<file path="src/rtl/mc_cpu_pkg.sv">
`default_nettype none
// ============================================================================
// Module      : mc_cpu_pkg
// Description : Shared definitions for the 8-bit multi-cycle teaching CPU:
//               opcode constants, one-hot control-FSM state encoding, the
//               control vector layout and the performance-counter width.
// Revision    : 1.0 - initial release
// ============================================================================
package mc_cpu_pkg;

    // Opcode field Instr_Op
    localparam logic [1:0] OP_ADD = 2'b00;
    localparam logic [1:0] OP_LW  = 2'b01;
    localparam logic [1:0] OP_SW  = 2'b10;
    localparam logic [1:0] OP_JMP = 2'b11;

    // Default performance-counter width
    localparam int CNT_W_DEF = 8;

    // One-hot state encoding; bit order matches the State_* outputs
    typedef enum logic [4:0] {
        ST_FETCH  = 5'b00001,
        ST_DECODE = 5'b00010,
        ST_EXEC   = 5'b00100,
        ST_MEM    = 5'b01000,
        ST_WB     = 5'b10000
    } state_t;

    // Datapath/memory control vector
    typedef struct packed {
        logic mem_read;
        logic mem_write;
        logic reg_write;
        logic mem_to_reg;
        logic alu_src;
        logic pc_write;
        logic jump;
    } ctrl_t;

endpackage : mc_cpu_pkg
`default_nettype wire

</file>
<file path="src/rtl/mc_ctrl_decode.sv">
`default_nettype none
// ============================================================================
// Module      : mc_ctrl_decode
// Description : Combinational map from (next state, opcode) to the control
//               vector. The result is registered by mc_control_fsm, so the
//               controls become valid on the same edge the state is entered.
// Ports       : i_state - state being entered on this edge
//               i_op    - opcode that will be held in Op_q after this edge
//               o_ctrl  - decoded control vector
// Revision    : 1.0 - initial release
// ============================================================================
module mc_ctrl_decode
    import mc_cpu_pkg::*;
(
    input  state_t     i_state,
    input  logic [1:0] i_op,
    output ctrl_t      o_ctrl
);

    always_comb begin
        o_ctrl = '0;
        case (i_state)
            ST_DECODE: begin
                o_ctrl.pc_write = 1'b1;
            end
            ST_EXEC, ST_MEM: begin
                // Driven from EXEC so the memory sees stable controls a full
                // cycle before State_Memory rises.
                o_ctrl.mem_read  = (i_op == OP_LW);
                o_ctrl.mem_write = (i_op == OP_SW);
                o_ctrl.alu_src   = (i_op == OP_LW) || (i_op == OP_SW);
            end
            ST_WB: begin
                o_ctrl.reg_write  = 1'b1;
                o_ctrl.mem_to_reg = (i_op == OP_LW);
            end
            ST_FETCH: begin
                // A JMP never visits MEM or WB, so entering FETCH with a JMP
                // opcode can only be the EXEC->FETCH jump transition.
                o_ctrl.pc_write = (i_op == OP_JMP);
                o_ctrl.jump     = (i_op == OP_JMP);
            end
            default: o_ctrl = '0;
        endcase
    end

endmodule : mc_ctrl_decode
`default_nettype wire

</file>
<file path="src/rtl/mc_control_fsm.sv">
`default_nettype none
// ============================================================================
// Module      : mc_control_fsm
// Description : Multi-cycle control unit. Sequences Fetch, Decode, Execute,
//               Memory and WriteBack under a Step enable and drives one-hot
//               state strobes plus registered datapath/memory controls.
// Ports       : CLK, RST (async, active-high), Step, Instr_Op[1:0]
//               State_Fetch/Decode/Execute/Memory/WriteBack
//               MemRead, MemWrite, RegWrite, MemtoReg, ALUSrc, PCWrite, Jump
//               Cycle_Count, Instr_Count [CNT_W-1:0]
// Config      : CTRL_PERF_CNT_EN - builds the cycle/instruction counters;
//               when undefined both counter outputs are tied to 0.
// Revision    : 1.0 - initial release
// ============================================================================
module mc_control_fsm
    import mc_cpu_pkg::*;
#(
    parameter int CNT_W = CNT_W_DEF
) (
    input  logic             CLK,
    input  logic             RST,
    input  logic             Step,
    input  logic [1:0]       Instr_Op,
    output logic             State_Fetch,
    output logic             State_Decode,
    output logic             State_Execute,
    output logic             State_Memory,
    output logic             State_WriteBack,
    output logic             MemRead,
    output logic             MemWrite,
    output logic             RegWrite,
    output logic             MemtoReg,
    output logic             ALUSrc,
    output logic             PCWrite,
    output logic             Jump,
    output logic [CNT_W-1:0] Cycle_Count,
    output logic [CNT_W-1:0] Instr_Count
);

    state_t     r_state;
    state_t     w_next;
    logic [1:0] r_op;
    logic [1:0] w_op_next;
    logic       w_illegal;
    ctrl_t      r_ctrl;
    ctrl_t      w_ctrl_dec;
    ctrl_t      w_ctrl_next;

    always_ff @(posedge CLK or posedge RST) begin
        if (RST) begin
            r_state <= ST_FETCH;
            r_op    <= OP_ADD;
            r_ctrl  <= '0;
        end else begin
            r_state <= w_next;
            r_op    <= w_op_next;
            r_ctrl  <= w_ctrl_next;
        end
    end

    always_comb begin
        w_next    = r_state;
        w_op_next = r_op;
        w_illegal = 1'b0;
        case (r_state)
            ST_FETCH:  if (Step) w_next = ST_DECODE;
            ST_DECODE: if (Step) begin
                w_next    = ST_EXEC;
                w_op_next = Instr_Op;
            end
            ST_EXEC:   if (Step) begin
                case (r_op)
                    OP_LW, OP_SW: w_next = ST_MEM;
                    OP_ADD:       w_next = ST_WB;
                    default:      w_next = ST_FETCH;
                endcase
            end
            ST_MEM:    if (Step) w_next = (r_op == OP_LW) ? ST_WB : ST_FETCH;
            ST_WB:     if (Step) w_next = ST_FETCH;
            default: begin
                // Corrupted one-hot code: recover on the next edge
                // regardless of Step so the CPU cannot lock up.
                w_next    = ST_FETCH;
                w_illegal = 1'b1;
            end
        endcase
    end

    mc_ctrl_decode u_decode (
        .i_state (w_next),
        .i_op    (w_op_next),
        .o_ctrl  (w_ctrl_dec)
    );

    always_comb begin
        w_ctrl_next = w_ctrl_dec;
        if (w_illegal) begin
            w_ctrl_next = '0;
        end else if (!Step) begin
            // Stalled: levels hold, one-cycle pulses must not repeat.
            w_ctrl_next          = r_ctrl;
            w_ctrl_next.pc_write = 1'b0;
            w_ctrl_next.jump     = 1'b0;
        end
    end

    assign State_Fetch     = r_state[0];
    assign State_Decode    = r_state[1];
    assign State_Execute   = r_state[2];
    assign State_Memory    = r_state[3];
    assign State_WriteBack = r_state[4];

    assign MemRead  = r_ctrl.mem_read;
    assign MemWrite = r_ctrl.mem_write;
    assign RegWrite = r_ctrl.reg_write;
    assign MemtoReg = r_ctrl.mem_to_reg;
    assign ALUSrc   = r_ctrl.alu_src;
    assign PCWrite  = r_ctrl.pc_write;
    assign Jump     = r_ctrl.jump;

`ifdef CTRL_PERF_CNT_EN
    localparam logic [CNT_W-1:0] C_ONE = {{(CNT_W-1){1'b0}}, 1'b1};

    logic [CNT_W-1:0] r_cycle_cnt;
    logic [CNT_W-1:0] r_instr_cnt;
    logic             w_retire;

    // An instruction retires when FETCH is re-entered from a working state.
    assign w_retire = Step && (w_next == ST_FETCH) &&
                      ((r_state == ST_EXEC) || (r_state == ST_MEM) ||
                       (r_state == ST_WB));

    always_ff @(posedge CLK or posedge RST) begin
        if (RST) begin
            r_cycle_cnt <= '0;
            r_instr_cnt <= '0;
        end else if (Step) begin
            r_cycle_cnt <= r_cycle_cnt + C_ONE;
            if (w_retire) begin
                r_instr_cnt <= r_instr_cnt + C_ONE;
            end
        end
    end

    assign Cycle_Count = r_cycle_cnt;
    assign Instr_Count = r_instr_cnt;
`else
    assign Cycle_Count = '0;
    assign Instr_Count = '0;
`endif

endmodule : mc_control_fsm
`default_nettype wire

</file>
<file path="config.mk">
export PLATFORM = ihp-sg13g2
export DESIGN_NAME = mc_control_fsm
export DESIGN_NICKNAME = d
export VERILOG_FILES = /design/src/rtl/mc_cpu_pkg.sv /design/src/rtl/mc_ctrl_decode.sv /design/src/rtl/mc_control_fsm.sv
export SDC_FILE = /design/constraint.sdc
export NUM_CORES = 1
export LEC_CHECK = 0
export BUFFER_PORTS_ARGS = -buffer_cell sg13g2_buf_2
export CAP_MARGIN = 30
export CORE_MARGIN = 22
export CORE_UTILIZATION = 45
export CTS_CLUSTER_SIZE = 4
export DETAILED_ROUTE_END_ITERATION = 8
export PLACE_DENSITY = 0.71
export SLEW_MARGIN = 30
export SYNTH_ARGS = -nofsm -noshare
export SYNTH_HDL_FRONTEND = slang
export SYNTH_SLANG_ARGS = --single-unit
</file>
<file path="constraint.sdc">
create_clock -name CLK -period 1.18 [get_ports CLK]
set_input_delay 0.236 -clock CLK [delete_from_list [all_inputs] [get_ports CLK]]
set_output_delay 0.236 -clock CLK [all_outputs]
set_load 0.01 [all_outputs]
</file>
==> results of run 1 <==
==> stage by stage <==
step / util (%) / TNS (ns) / worst slack [ns] / area [um2]
floorplan: - / 0 / 0.0667 / 1850
global placement: 48.0 / 0 / 0.0828 / 1800
detailed placement: 48.0 / 0 / 0.0346 / 1800
CTS: 48.7 / 0 / 0.0130 / 1820
global route: 49.7 / -0.0166 / -0.0137 / 1860
finish: 49.7 / 0 / 0.0555 / 1860
==> layout by cell type, fill, tap and decap left out, types with 2 or more instances in the layout <==
master / synthesis / routed
sg13g2_nor2_1: 3 / 3
sg13g2_dfrbpq_2: 0 / 3
sg13g2_dfrbpq_1: 14 / 11
sg13g2_mux2_1: 4 / 4
sg13g2_tielo: 1 / 16
sg13g2_o21ai_1: 9 / 9
sg13g2_or2_1: 2 / 2
sg13g2_nand2b_1: 7 / 7
sg13g2_nor2b_1: 3 / 3
sg13g2_buf_1: 16 / 8
sg13g2_nand2_1: 6 / 6
sg13g2_mux2_2: 4 / 4
sg13g2_nand4_1: 4 / 4
sg13g2_nand3_1: 9 / 9
sg13g2_buf_2: 0 / 21
sg13g2_nor3_1: 2 / 2
sg13g2_nor4_2: 2 / 3
sg13g2_xnor2_1: 2 / 2
sg13g2_a21oi_1: 2 / 2
sg13g2_nand3b_1: 2 / 2
sg13g2_and2_1: 2 / 2
==> routing by layer <==
metal	track usage [%]	share of wire (%)	routed length [um]	up-vias
Metal1	-	-	-	400
Metal2	9.41	48	1540	366
Metal3	6.78	48	1540	22
Metal4	0.311	3.7	118	0
Metal5	0	0	0	-
==> flip-flops by register name, indices dropped and copies added, names as in the netlist <==
| register | cells |
|---|---|
| MemtoReg | 1 |
| r_op | 2 |
| PCWrite | 1 |
| Jump | 1 |
| RegWrite | 1 |
| MemWrite | 1 |
| ALUSrc | 1 |
| r_state | 5 |
| MemRead | 1 |
==> kinds of logic after synthesis <==
logic type | Yosys count | synth area share [%]
and+or+nand+nor | 47 | 26.9
buffers and inverters | 24 | 17.2
DFF | 14 | 39.4
AOI/OAI and AO/OA | 11 | 5.73
muxes | 8 | 8.75
xor gates and xnor gates | 2 | 1.67
other | 1 | 0.417
==> repair_timing <==
action	4_1_cts	5_1_grt
setup buffers	0	2
hold buffers	0	0
gates resized for setup	0	4
endpoints found under the setup margin	0	8
==> Yosys cell counts, types with 2 or more instances <==
cell / number / area, um2
sg13g2_a21oi_1: 2 / 18.1
sg13g2_and2_1: 2 / 18.1
sg13g2_buf_1: 16 / 116
sg13g2_buf_16: 2 / 90.7
sg13g2_buf_8: 2 / 47.2
sg13g2_dfrbpq_1: 14 / 686
sg13g2_mux2_1: 4 / 72.6
sg13g2_mux2_2: 4 / 79.8
sg13g2_nand2_1: 6 / 43.5
sg13g2_nand2b_1: 7 / 63.5
sg13g2_nand3_1: 9 / 81.6
sg13g2_nand3b_1: 2 / 25.4
sg13g2_nand4_1: 4 / 43.5
sg13g2_nor2_1: 3 / 21.8
sg13g2_nor2b_1: 3 / 27.2
sg13g2_nor3_1: 2 / 18.1
sg13g2_nor4_1: 2 / 21.8
sg13g2_nor4_2: 2 / 43.5
sg13g2_o21ai_1: 9 / 81.6
sg13g2_or2_1: 2 / 18.1
sg13g2_xnor2_1: 2 / 29.0
==> final timing paths <==
kind | cells after the start | startpoint | slack [ns] | endpoint
max | 5 | r_state[3]$_DFF_PP0_ | 0.06 | PCWrite$_DFF_PP0_
min | 2 | Instr_Op[1] | 0.28 | r_op[1]$_DFF_PP0_
max reg2reg | 5 | r_state[3]$_DFF_PP0_ | 0.06 | PCWrite$_DFF_PP0_
min reg2reg | 2 | ALUSrc$_DFFE_PP0P_ | 0.30 | ALUSrc$_DFFE_PP0P_
max in group asynchronous | 3 | RST | 0.58 | Jump$_DFF_PP0_
min in group asynchronous | 2 | RST | 0.40 | PCWrite$_DFF_PP0_
==> power by group through the flow <==
stage | logic (mW) | registers [mW] | clock network [mW]
detailed placement | 0.591 | 0.893 | 0
floorplan | 0.557 | 0.855 | 0
finish | 0.639 | 0.890 | 0.141
CTS | 0.593 | 0.878 | 0.145
global route | 0.692 | 0.901 | 0.161
global placement | 0.586 | 0.886 | 0
==> cell type report <==
class	instances	area, um2	share of cell area, %
inverters	3	30.8	1.66
tie cells	16	116	6.24
repair buffers	27	236	12.7
flip-flops and latches	14	691	37.1
clock buffers	3	27.2	1.46
multi-input cells	68	760	40.8
==> impl_metrics.toml, run 1 <==
[pwr]
proportion_of_power_drawn_by_the_clock_network_pct = 8.4
power_switching_mw = 0.495
combPwrFrac_pct = 38.3
static_power_due_to_leakage_nw = 128
ir_drop_mv = 7.56
p_total_mw = 1.67
power.switching_fraction_pct = 29.7
share_seq_of_total_power_pct = 53.3
internal-power_mw = 1.17
cellPowerDensity_mw_per_mm2 = 897

[worst_setup_path]
critical_path_peak_fanout = 6
criticalPathCategory = "flop to flop"
worstPathRequired_ns = 1.23
cp_bufs_invs = 0
end_kind = "flop"
critPathSlowestCell = "sg13g2_dfrbpq_2"
crit_path_max_incr_delay_ns = 0.23
timing.critical_path.from_type = "flop"
crit_chain = "or2_1 > or3_2 > mux2_1 > and4_1 > nand2b_1"
critical_path_arrival_ns = 1.18
critical_path.top_delay_family = "simple AND/OR/NAND/NOR gates"

[timing]
final_critical_path_time_including_i_o_delays_and_setup_ns = 1.12
worst_hold_slack_ns = 0.280
worst_slew_pin_slew_ns = 0.205
fin_skew_ns = 0.00872
finalHoldViolCount = 0
fin_crit_share_pct = 95.3
slew_violations = 0
achievable-frequency_mhz = 889
number_of_max_fanout_violations_in_the_final_report = 0
finalSetupViolations = 0
slew_headroom_pct = 91.8

[drt]
routed_via_density = 6.02
drc = 0
route.vias.total = 788
antenna_left = 0
detailedRoute.firstIterationViolations = 60
drt-total-wl_mm = 3.20
detail_route.wl_per_cell_um = 24.4
first_drt_pass_iteration_count = 4

[floorplan]
floorplan.core_area_mm2 = 0.00374
initial_core_util_pct = 46.5
die_width_um = 106
floorplan.die.height_um = 106
fp-row-count = 16
tap-cell-count = 0
die-area_mm2 = 0.0113
floorplan.io_pins = 33

[synth]
postSynthCellCount = 107
post_synthesis_area_per_instance_um2 = 16.3
synth_cell_types = 29
synth.ff_latch_count = 14
synthFlopType = "sg13g2_dfrbpq_1"
synth_sequential_area_ratio_pct = 39.4
ys_warn_count = 1
synth_area_mm2 = 0.00174

[finish]
layout.nets = 138
area_growth_syn_to_layout_pct = 6.87
diodes = 0
layoutNonFillerInstCount = 131
n_fill_cell = 218
drive_above_1_share_pct = 26.7

[cts]
tritoncts = "done"
worst_setup_hold_path_clk_slew_ns = 0.08
cts_buffers = 3
clock_tree.htree_level_count = 1
cts-root-buf = "sg13g2_buf_2"
worst_skew_pair.late_latency_ns = 0.18
clock_sinks = 14
cts.path.max_buffers = 2

[grt]
grt_first_pass_wirelength_mm = 4.87
grt_remaining_overflow = 0
grt_max_degree = 9
antenna_violations_before_repair = 0
first_global_vias = 813
grt_usage_pct = 4.03

[run]
max_cap_violations = 0

[placement]
number_of_buffers_inserted_by_port_buffering = 16
gp_congestion = 0.562
dp_hpwl_mm = 2.58
dp.cells = 126

[hold_path]
holdCritPathClass = "input pin to flop"

[outcome]
status = "finished clean"
(Power assumes the default switching activity.)
==> inputs of run 2 (changes only) <==
- RECOVER_POWER: unset -> 25
==> run 2 against run 1 <==
- power is essentially flat
- fmax grew 0.22%
- sequential power is essentially flat
- global-route usage is the same
- via count shrank 1.1%
- clock skew grew 0.00085 ns
- register-to-register slack is essentially flat
- combinational power is essentially flat
- critical path type unchanged
==> impl_metrics.toml, run 2 (synthesis results as in run 1) <==
[drt]
drc = 0
detail_route.wl_per_cell_um = 24.4
routed_via_density = 5.95
drt-total-wl_mm = 3.20
wl_metal2_mm = 1.53
route.vias.total = 779
routed-wl-metal3_mm = 1.54
antenna_left = 0
first_drt_pass_iteration_count = 4
detailedRoute.firstIterationViolations = 61
dr_wl_metal4_um = 125

[cts]
clock_sinks = 14
cts.path.max_buffers = 2
worst_skew_pair.late_latency_ns = 0.18
worst_setup_hold_path_clk_slew_ns = 0.08
clock_tree.htree_level_count = 1
tritoncts = "done"
cts_buffers = 3
cts-root-buf = "sg13g2_buf_2"

[timing]
fin_skew_ns = 0.00956
tns_ns = 0
finalHoldViolCount = 0
slew_violations = 0
slew_headroom_pct = 91.0
final_critical_path_time_including_i_o_delays_and_setup_ns = 1.12
worst_hold_slack_ns = 0.278
fin_crit_share_pct = 95.1
number_of_max_fanout_violations_in_the_final_report = 0
finalSetupViolations = 0
worst_slew_pin_slew_ns = 0.225
final.setup.worst_slack_ns = 0.0580
achievable-frequency_mhz = 891

[grt]
grt_remaining_overflow = 0
grt_max_degree = 9
grt_usage_pct = 4.03
antenna_violations_before_repair = 0
first_global_vias = 813
grt_first_pass_wirelength_mm = 4.87

[outcome]
status = "finished clean"

[pwr]
cellPowerDensity_mw_per_mm2 = 897
power.switching_fraction_pct = 29.7
combPwrFrac_pct = 38.2
ir_drop_mv = 7.55
p_total_mw = 1.67
internal-power_mw = 1.17
power_switching_mw = 0.496
proportion_of_power_drawn_by_the_clock_network_pct = 8.5
static_power_due_to_leakage_nw = 128
share_seq_of_total_power_pct = 53.3

[finish]
layout.nets = 138
largest_registers_ranked_by_flip_flop_count = "r_state x5, r_op x2"
n_fill_cell = 219
area_growth_syn_to_layout_pct = 6.77
postLayoutCellArea_mm2 = 0.00186
final_cell_mix = "20 x sg13g2_buf_2, 16 x sg13g2_tielo, 11 x sg13g2_dfrbpq_1"
diodes = 0
mostFrequentLayoutCell = "sg13g2_buf_2"
drive_above_1_share_pct = 26.0
most_flops_register = "r_state"
largest_register_ff_count = 5

[placement]
dp_hpwl_mm = 2.58
place_ws_ns = 0.0346
placed_area_mm2 = 0.00180
gp_congestion = 0.562
number_of_buffers_inserted_by_port_buffering = 16

[worst_setup_path]
cp_bufs_invs = 0
worstPathRequired_ns = 1.24
rr_worst_depth = 5
critical_path.top_delay_family = "simple AND/OR/NAND/NOR gates"
timing.rr.start = "r_state[3]$_DFF_PP0_"
timing.critical_path.from_type = "flop"
critPathSlowestCell = "sg13g2_dfrbpq_2"
crit_path_max_incr_delay_ns = 0.23
reg2reg_to = "PCWrite$_DFF_PP0_"
critical_path_arrival_ns = 1.18
criticalPathCategory = "flop to flop"
setup.reg_to_reg.worst_slack_ns = 0.06
crit_chain = "or2_1 > or3_2 > mux2_1 > and4_1 > nand2b_1"
critical_path_peak_fanout = 6
end_kind = "flop"

[floorplan]
initial_core_util_pct = 46.5
fp-row-count = 16
tap-cell-count = 0
die_width_um = 106
floorplan.core_area_mm2 = 0.00374
die-area_mm2 = 0.0113
floorplan.die.height_um = 106
floorplan.io_pins = 33

[hold_path]
timing.hold.worst_endpoint = "r_op[1]$_DFF_PP0_"
whs_path_depth = 2
holdCritPathClass = "input pin to flop"
min_from = "Instr_Op[1]"

[run]
max_cap_violations = 0
run 2: cell types whose count changed in the layout (fill, tap and decap cells not counted):
cell and change:
sg13g2_buf_1 +1, sg13g2_buf_2 -1
run 2: metrics by stage:
step | util, % | std cells
floorplan | - | 122
global placement | 48.0 | 126
detailed placement | 48.0 | 126
CTS | 48.7 | 129
global route | 49.7 | 131
finish | 49.7 | 131
run 2: repair_timing:
item	4_1_cts	5_1_grt
hold buffers	0	0
gates resized for setup	0	4
setup endpoints to repair	0	8
setup buffers	0	2
run 2: worst max-delay path by stage:
stage / start / to / slack [ns] / cells after the start
floorplan: r_state[2]$_DFF_PP0_ / PCWrite$_DFF_PP0_ / 0.07 / 6
global placement: r_state[3]$_DFF_PP0_ / PCWrite$_DFF_PP0_ / 0.08 / 5
detailed placement: r_state[0]$_DFF_PP1_ / MemRead$_DFFE_PP0P_ / 0.03 / 6
CTS: r_state[0]$_DFF_PP1_ / MemRead$_DFFE_PP0P_ / 0.01 / 6
global route: r_state[1]$_DFF_PP0_ / MemRead$_DFFE_PP0P_ / -0.01 / 7
finish: r_state[3]$_DFF_PP0_ / PCWrite$_DFF_PP0_ / 0.06 / 5
run 2: power groups by stage:
stage               logic [mW]  registers [mW]  clock network, mW
global route             0.692           0.901              0.161
global placement         0.586           0.886                  0
floorplan                0.557           0.855                  0
detailed placement       0.591           0.893                  0
finish                   0.638           0.890              0.141
CTS                      0.593           0.878              0.145
run 2: layout make-up:
class	instances	area, um2	share of cell area [%]
Clock buffer	3	27.2	1.46
Inverter	3	30.8	1.66
Multi-Input combinational cell	68	760	40.9
Sequential cell	14	691	37.2
Tie cell	16	116	6.24
Timing Repair Buffer	27	234	12.6
run 2: per-layer routing:
| metal | GRT usage (%) | part of all wire [%] | up-vias |
|---|---|---|---|
| Metal5 | 0 | 0 | - |
| Metal1 | - | - | 399 |
| Metal3 | 6.78 | 48 | 26 |
| Metal2 | 9.41 | 48 | 354 |
| Metal4 | 0.311 | 3.9 | 0 |
==> inputs of run 3 (changes only) <==
- CORE_AREA: unset -> 22 22 85 88
- CORE_MARGIN: 22 -> unset
- CORE_UTILIZATION: 45 -> unset
- DIE_AREA: unset -> 0 0 107 110
- PLACE_DENSITY: 0.71 -> 0.79
==> run 3 against run 2 <==
- the run now ends with negative setup slack unresolved
- sequential share of layout area fell by 0.44 points
- critical path depth did not move
- global-route usage about the same
- via count rose by 3.1%
- final area up 1.5%
- sequential cell count unchanged
- core utilization shrank 3.0 points
- wire length increased by 6.7%
- clock skew grew 0.0027 ns
- die area is 4.3% higher
- first-iteration DRC count is 25% lower
- cell count increased by 0.76%
- critical path type unchanged
- highest routed layer unchanged
==> impl_metrics.toml, run 3 (synthesis results as in run 1) <==
[drt]
antenna_left = 0
detail_route.wl_per_cell_um = 25.9
routed_via_density = 6.08
dr_wl_metal4_um = 173
route.vias.total = 803
routed-wl-metal3_mm = 1.53
wl_metal2_mm = 1.71
drt-total-wl_mm = 3.41
detailedRoute.firstIterationViolations = 46
first_drt_pass_iteration_count = 4
dr.max_layer_used = "Metal4"
drc = 0

[pwr]
cellPowerDensity_mw_per_mm2 = 907
ir_drop_mv = 10.0
static_power_due_to_leakage_nw = 144
p_total_mw = 1.71

[timing]
slew_violations = 0
worst_hold_slack_ns = 0.281
finalSetupViolations = 1
slew_headroom_pct = 90.0
final.setup.worst_slack_ns = -0.0146
finalHoldViolCount = 0
achievable-frequency_mhz = 837
number_of_max_fanout_violations_in_the_final_report = 0
final_critical_path_time_including_i_o_delays_and_setup_ns = 1.19
fin_crit_share_pct = 101
tns_ns = -0.0146
fin_skew_ns = 0.0122
worst_slew_pin_slew_ns = 0.250
rsz0062_at_grt = "yes"

[finish]
layout.core_utilization_pct = 46.7
drive_above_1_share_pct = 28.0
layout.nets = 139
final_cell_mix = "21 x sg13g2_buf_2, 16 x sg13g2_tielo, 10 x sg13g2_dfrbpq_1, 9 x sg13g2_o21ai_1, 9 x sg13g2_nand3_1"
diodes = 0
mostFrequentLayoutCell = "sg13g2_buf_2"
postLayoutCellArea_mm2 = 0.00189
largest_register_ff_count = 5
area_growth_syn_to_layout_pct = 8.33
largest_registers_ranked_by_flip_flop_count = "r_state x5, r_op x2"
most_flops_register = "r_state"
layoutNonFillerInstCount = 132

[run]
max_cap_violations = 0

[worst_setup_path]
timing.rr.start = "r_state[1]$_DFF_PP0_"
critical_path_peak_fanout = 8
timing.critical_path.from_type = "flop"
reg2reg_to = "PCWrite$_DFF_PP0_"
end_kind = "flop"
criticalPathCategory = "flop to flop"
worstPathRequired_ns = 1.23
critical_path_arrival_ns = 1.24
setup.reg_to_reg.worst_slack_ns = -0.01
rr_worst_depth = 5

[grt]
grt_first_pass_wirelength_mm = 5.10
grt_remaining_overflow = 0
grt_usage_pct = 4.02
antenna_violations_before_repair = 0
first_global_vias = 754
grt_max_degree = 9

[hold_path]
whs_path_depth = 2
timing.hold.worst_endpoint = "r_op[0]$_DFF_PP0_"
min_from = "Instr_Op[0]"
holdCritPathClass = "input pin to flop"

[placement]
dp.cells = 128
dp_hpwl_mm = 2.72
place_ws_ns = 0.0372
placed_area_mm2 = 0.00181
gp_congestion = 0.552
number_of_buffers_inserted_by_port_buffering = 16

[cts]
tritoncts = "done"
cts_buffers = 3
worst_setup_hold_path_clk_slew_ns = 0.09
cts_hold_buf = 0
cts-root-buf = "sg13g2_buf_2"
clock_sinks = 14
worst_skew_pair.late_latency_ns = 0.17
clock_tree.htree_level_count = 1
cts.path.max_buffers = 2

[floorplan]
floorplan.core_area_mm2 = 0.00404
initial_core_util_pct = 43.1
die-area_mm2 = 0.0118
floorplan.die.height_um = 110
tap-cell-count = 0
floorplan.io_pins = 33
fp-row-count = 17
die_width_um = 107

[outcome]
violations = "negative setup slack"
status = "finished with violations"
run 3: cell count changes in the layout (fill, tap and decap cells not counted):
cell             delta
sg13g2_dfrbpq_2     +1
sg13g2_buf_8        +1
sg13g2_buf_1        -1
sg13g2_dfrbpq_1     -1
sg13g2_buf_2        +1
run 3: worst max path at each step:
| stage | start | cells after the start | slack (ns) | to |
|---|---|---|---|---|
| 2_1_floorplan | r_state[2]$_DFF_PP0_ | 6 | 0.07 | PCWrite$_DFF_PP0_ |
| 3_3_place_gp | r_state[1]$_DFF_PP0_ | 6 | 0.09 | ALUSrc$_DFFE_PP0P_ |
| 3_5_place_dp | r_state[0]$_DFF_PP1_ | 6 | 0.04 | MemWrite$_DFFE_PP0P_ |
| 4_1_cts | r_state[0]$_DFF_PP1_ | 6 | 0.009 | MemWrite$_DFFE_PP0P_ |
| 5_1_grt | r_state[1]$_DFF_PP0_ | 5 | -0.11 | PCWrite$_DFF_PP0_ |
| 6_report | r_state[1]$_DFF_PP0_ | 5 | -0.01 | PCWrite$_DFF_PP0_ |
run 3: area by class of cell:
| cell class | count | area [um2] |
|---|---|---|
| Tie cell | 16 | 116 |
| Multi-Input combinational cell | 68 | 760 |
| Sequential cell | 14 | 693 |
| Timing Repair Buffer | 28 | 259 |
| Inverter | 3 | 30.8 |
| Clock buffer | 3 | 27.2 |
| Fill cell | 243 | 2150 |
run 3: power by group:
group | internal, mW | switching (mW)
Sequential | 0.791 | 0.102
Clock | 0.0514 | 0.0916
Combinational | 0.363 | 0.314
run 3: critical path, cell delays in order, from the launching register on:
cell             delay, ns
sg13g2_dfrbpq_2       0.26
sg13g2_nor3_1         0.24
sg13g2_nand4_1        0.21
sg13g2_nand4_1        0.10
sg13g2_and4_1         0.18
sg13g2_nand2b_1       0.07
run 3: what timing repair did:
action                                  4_1_cts  5_1_grt
pin swaps                                     1        3
endpoints found under the setup margin        1        8
setup buffers                                 0        1
gates resized for setup                       0        9
run 3: per-layer routing:
layer / vias to the layer above / track usage (%)
Metal5: - / 0
Metal2: 365 / 10.5
Metal3: 38 / 6.08
Metal4: 0 / 0
Metal1: 400 / -
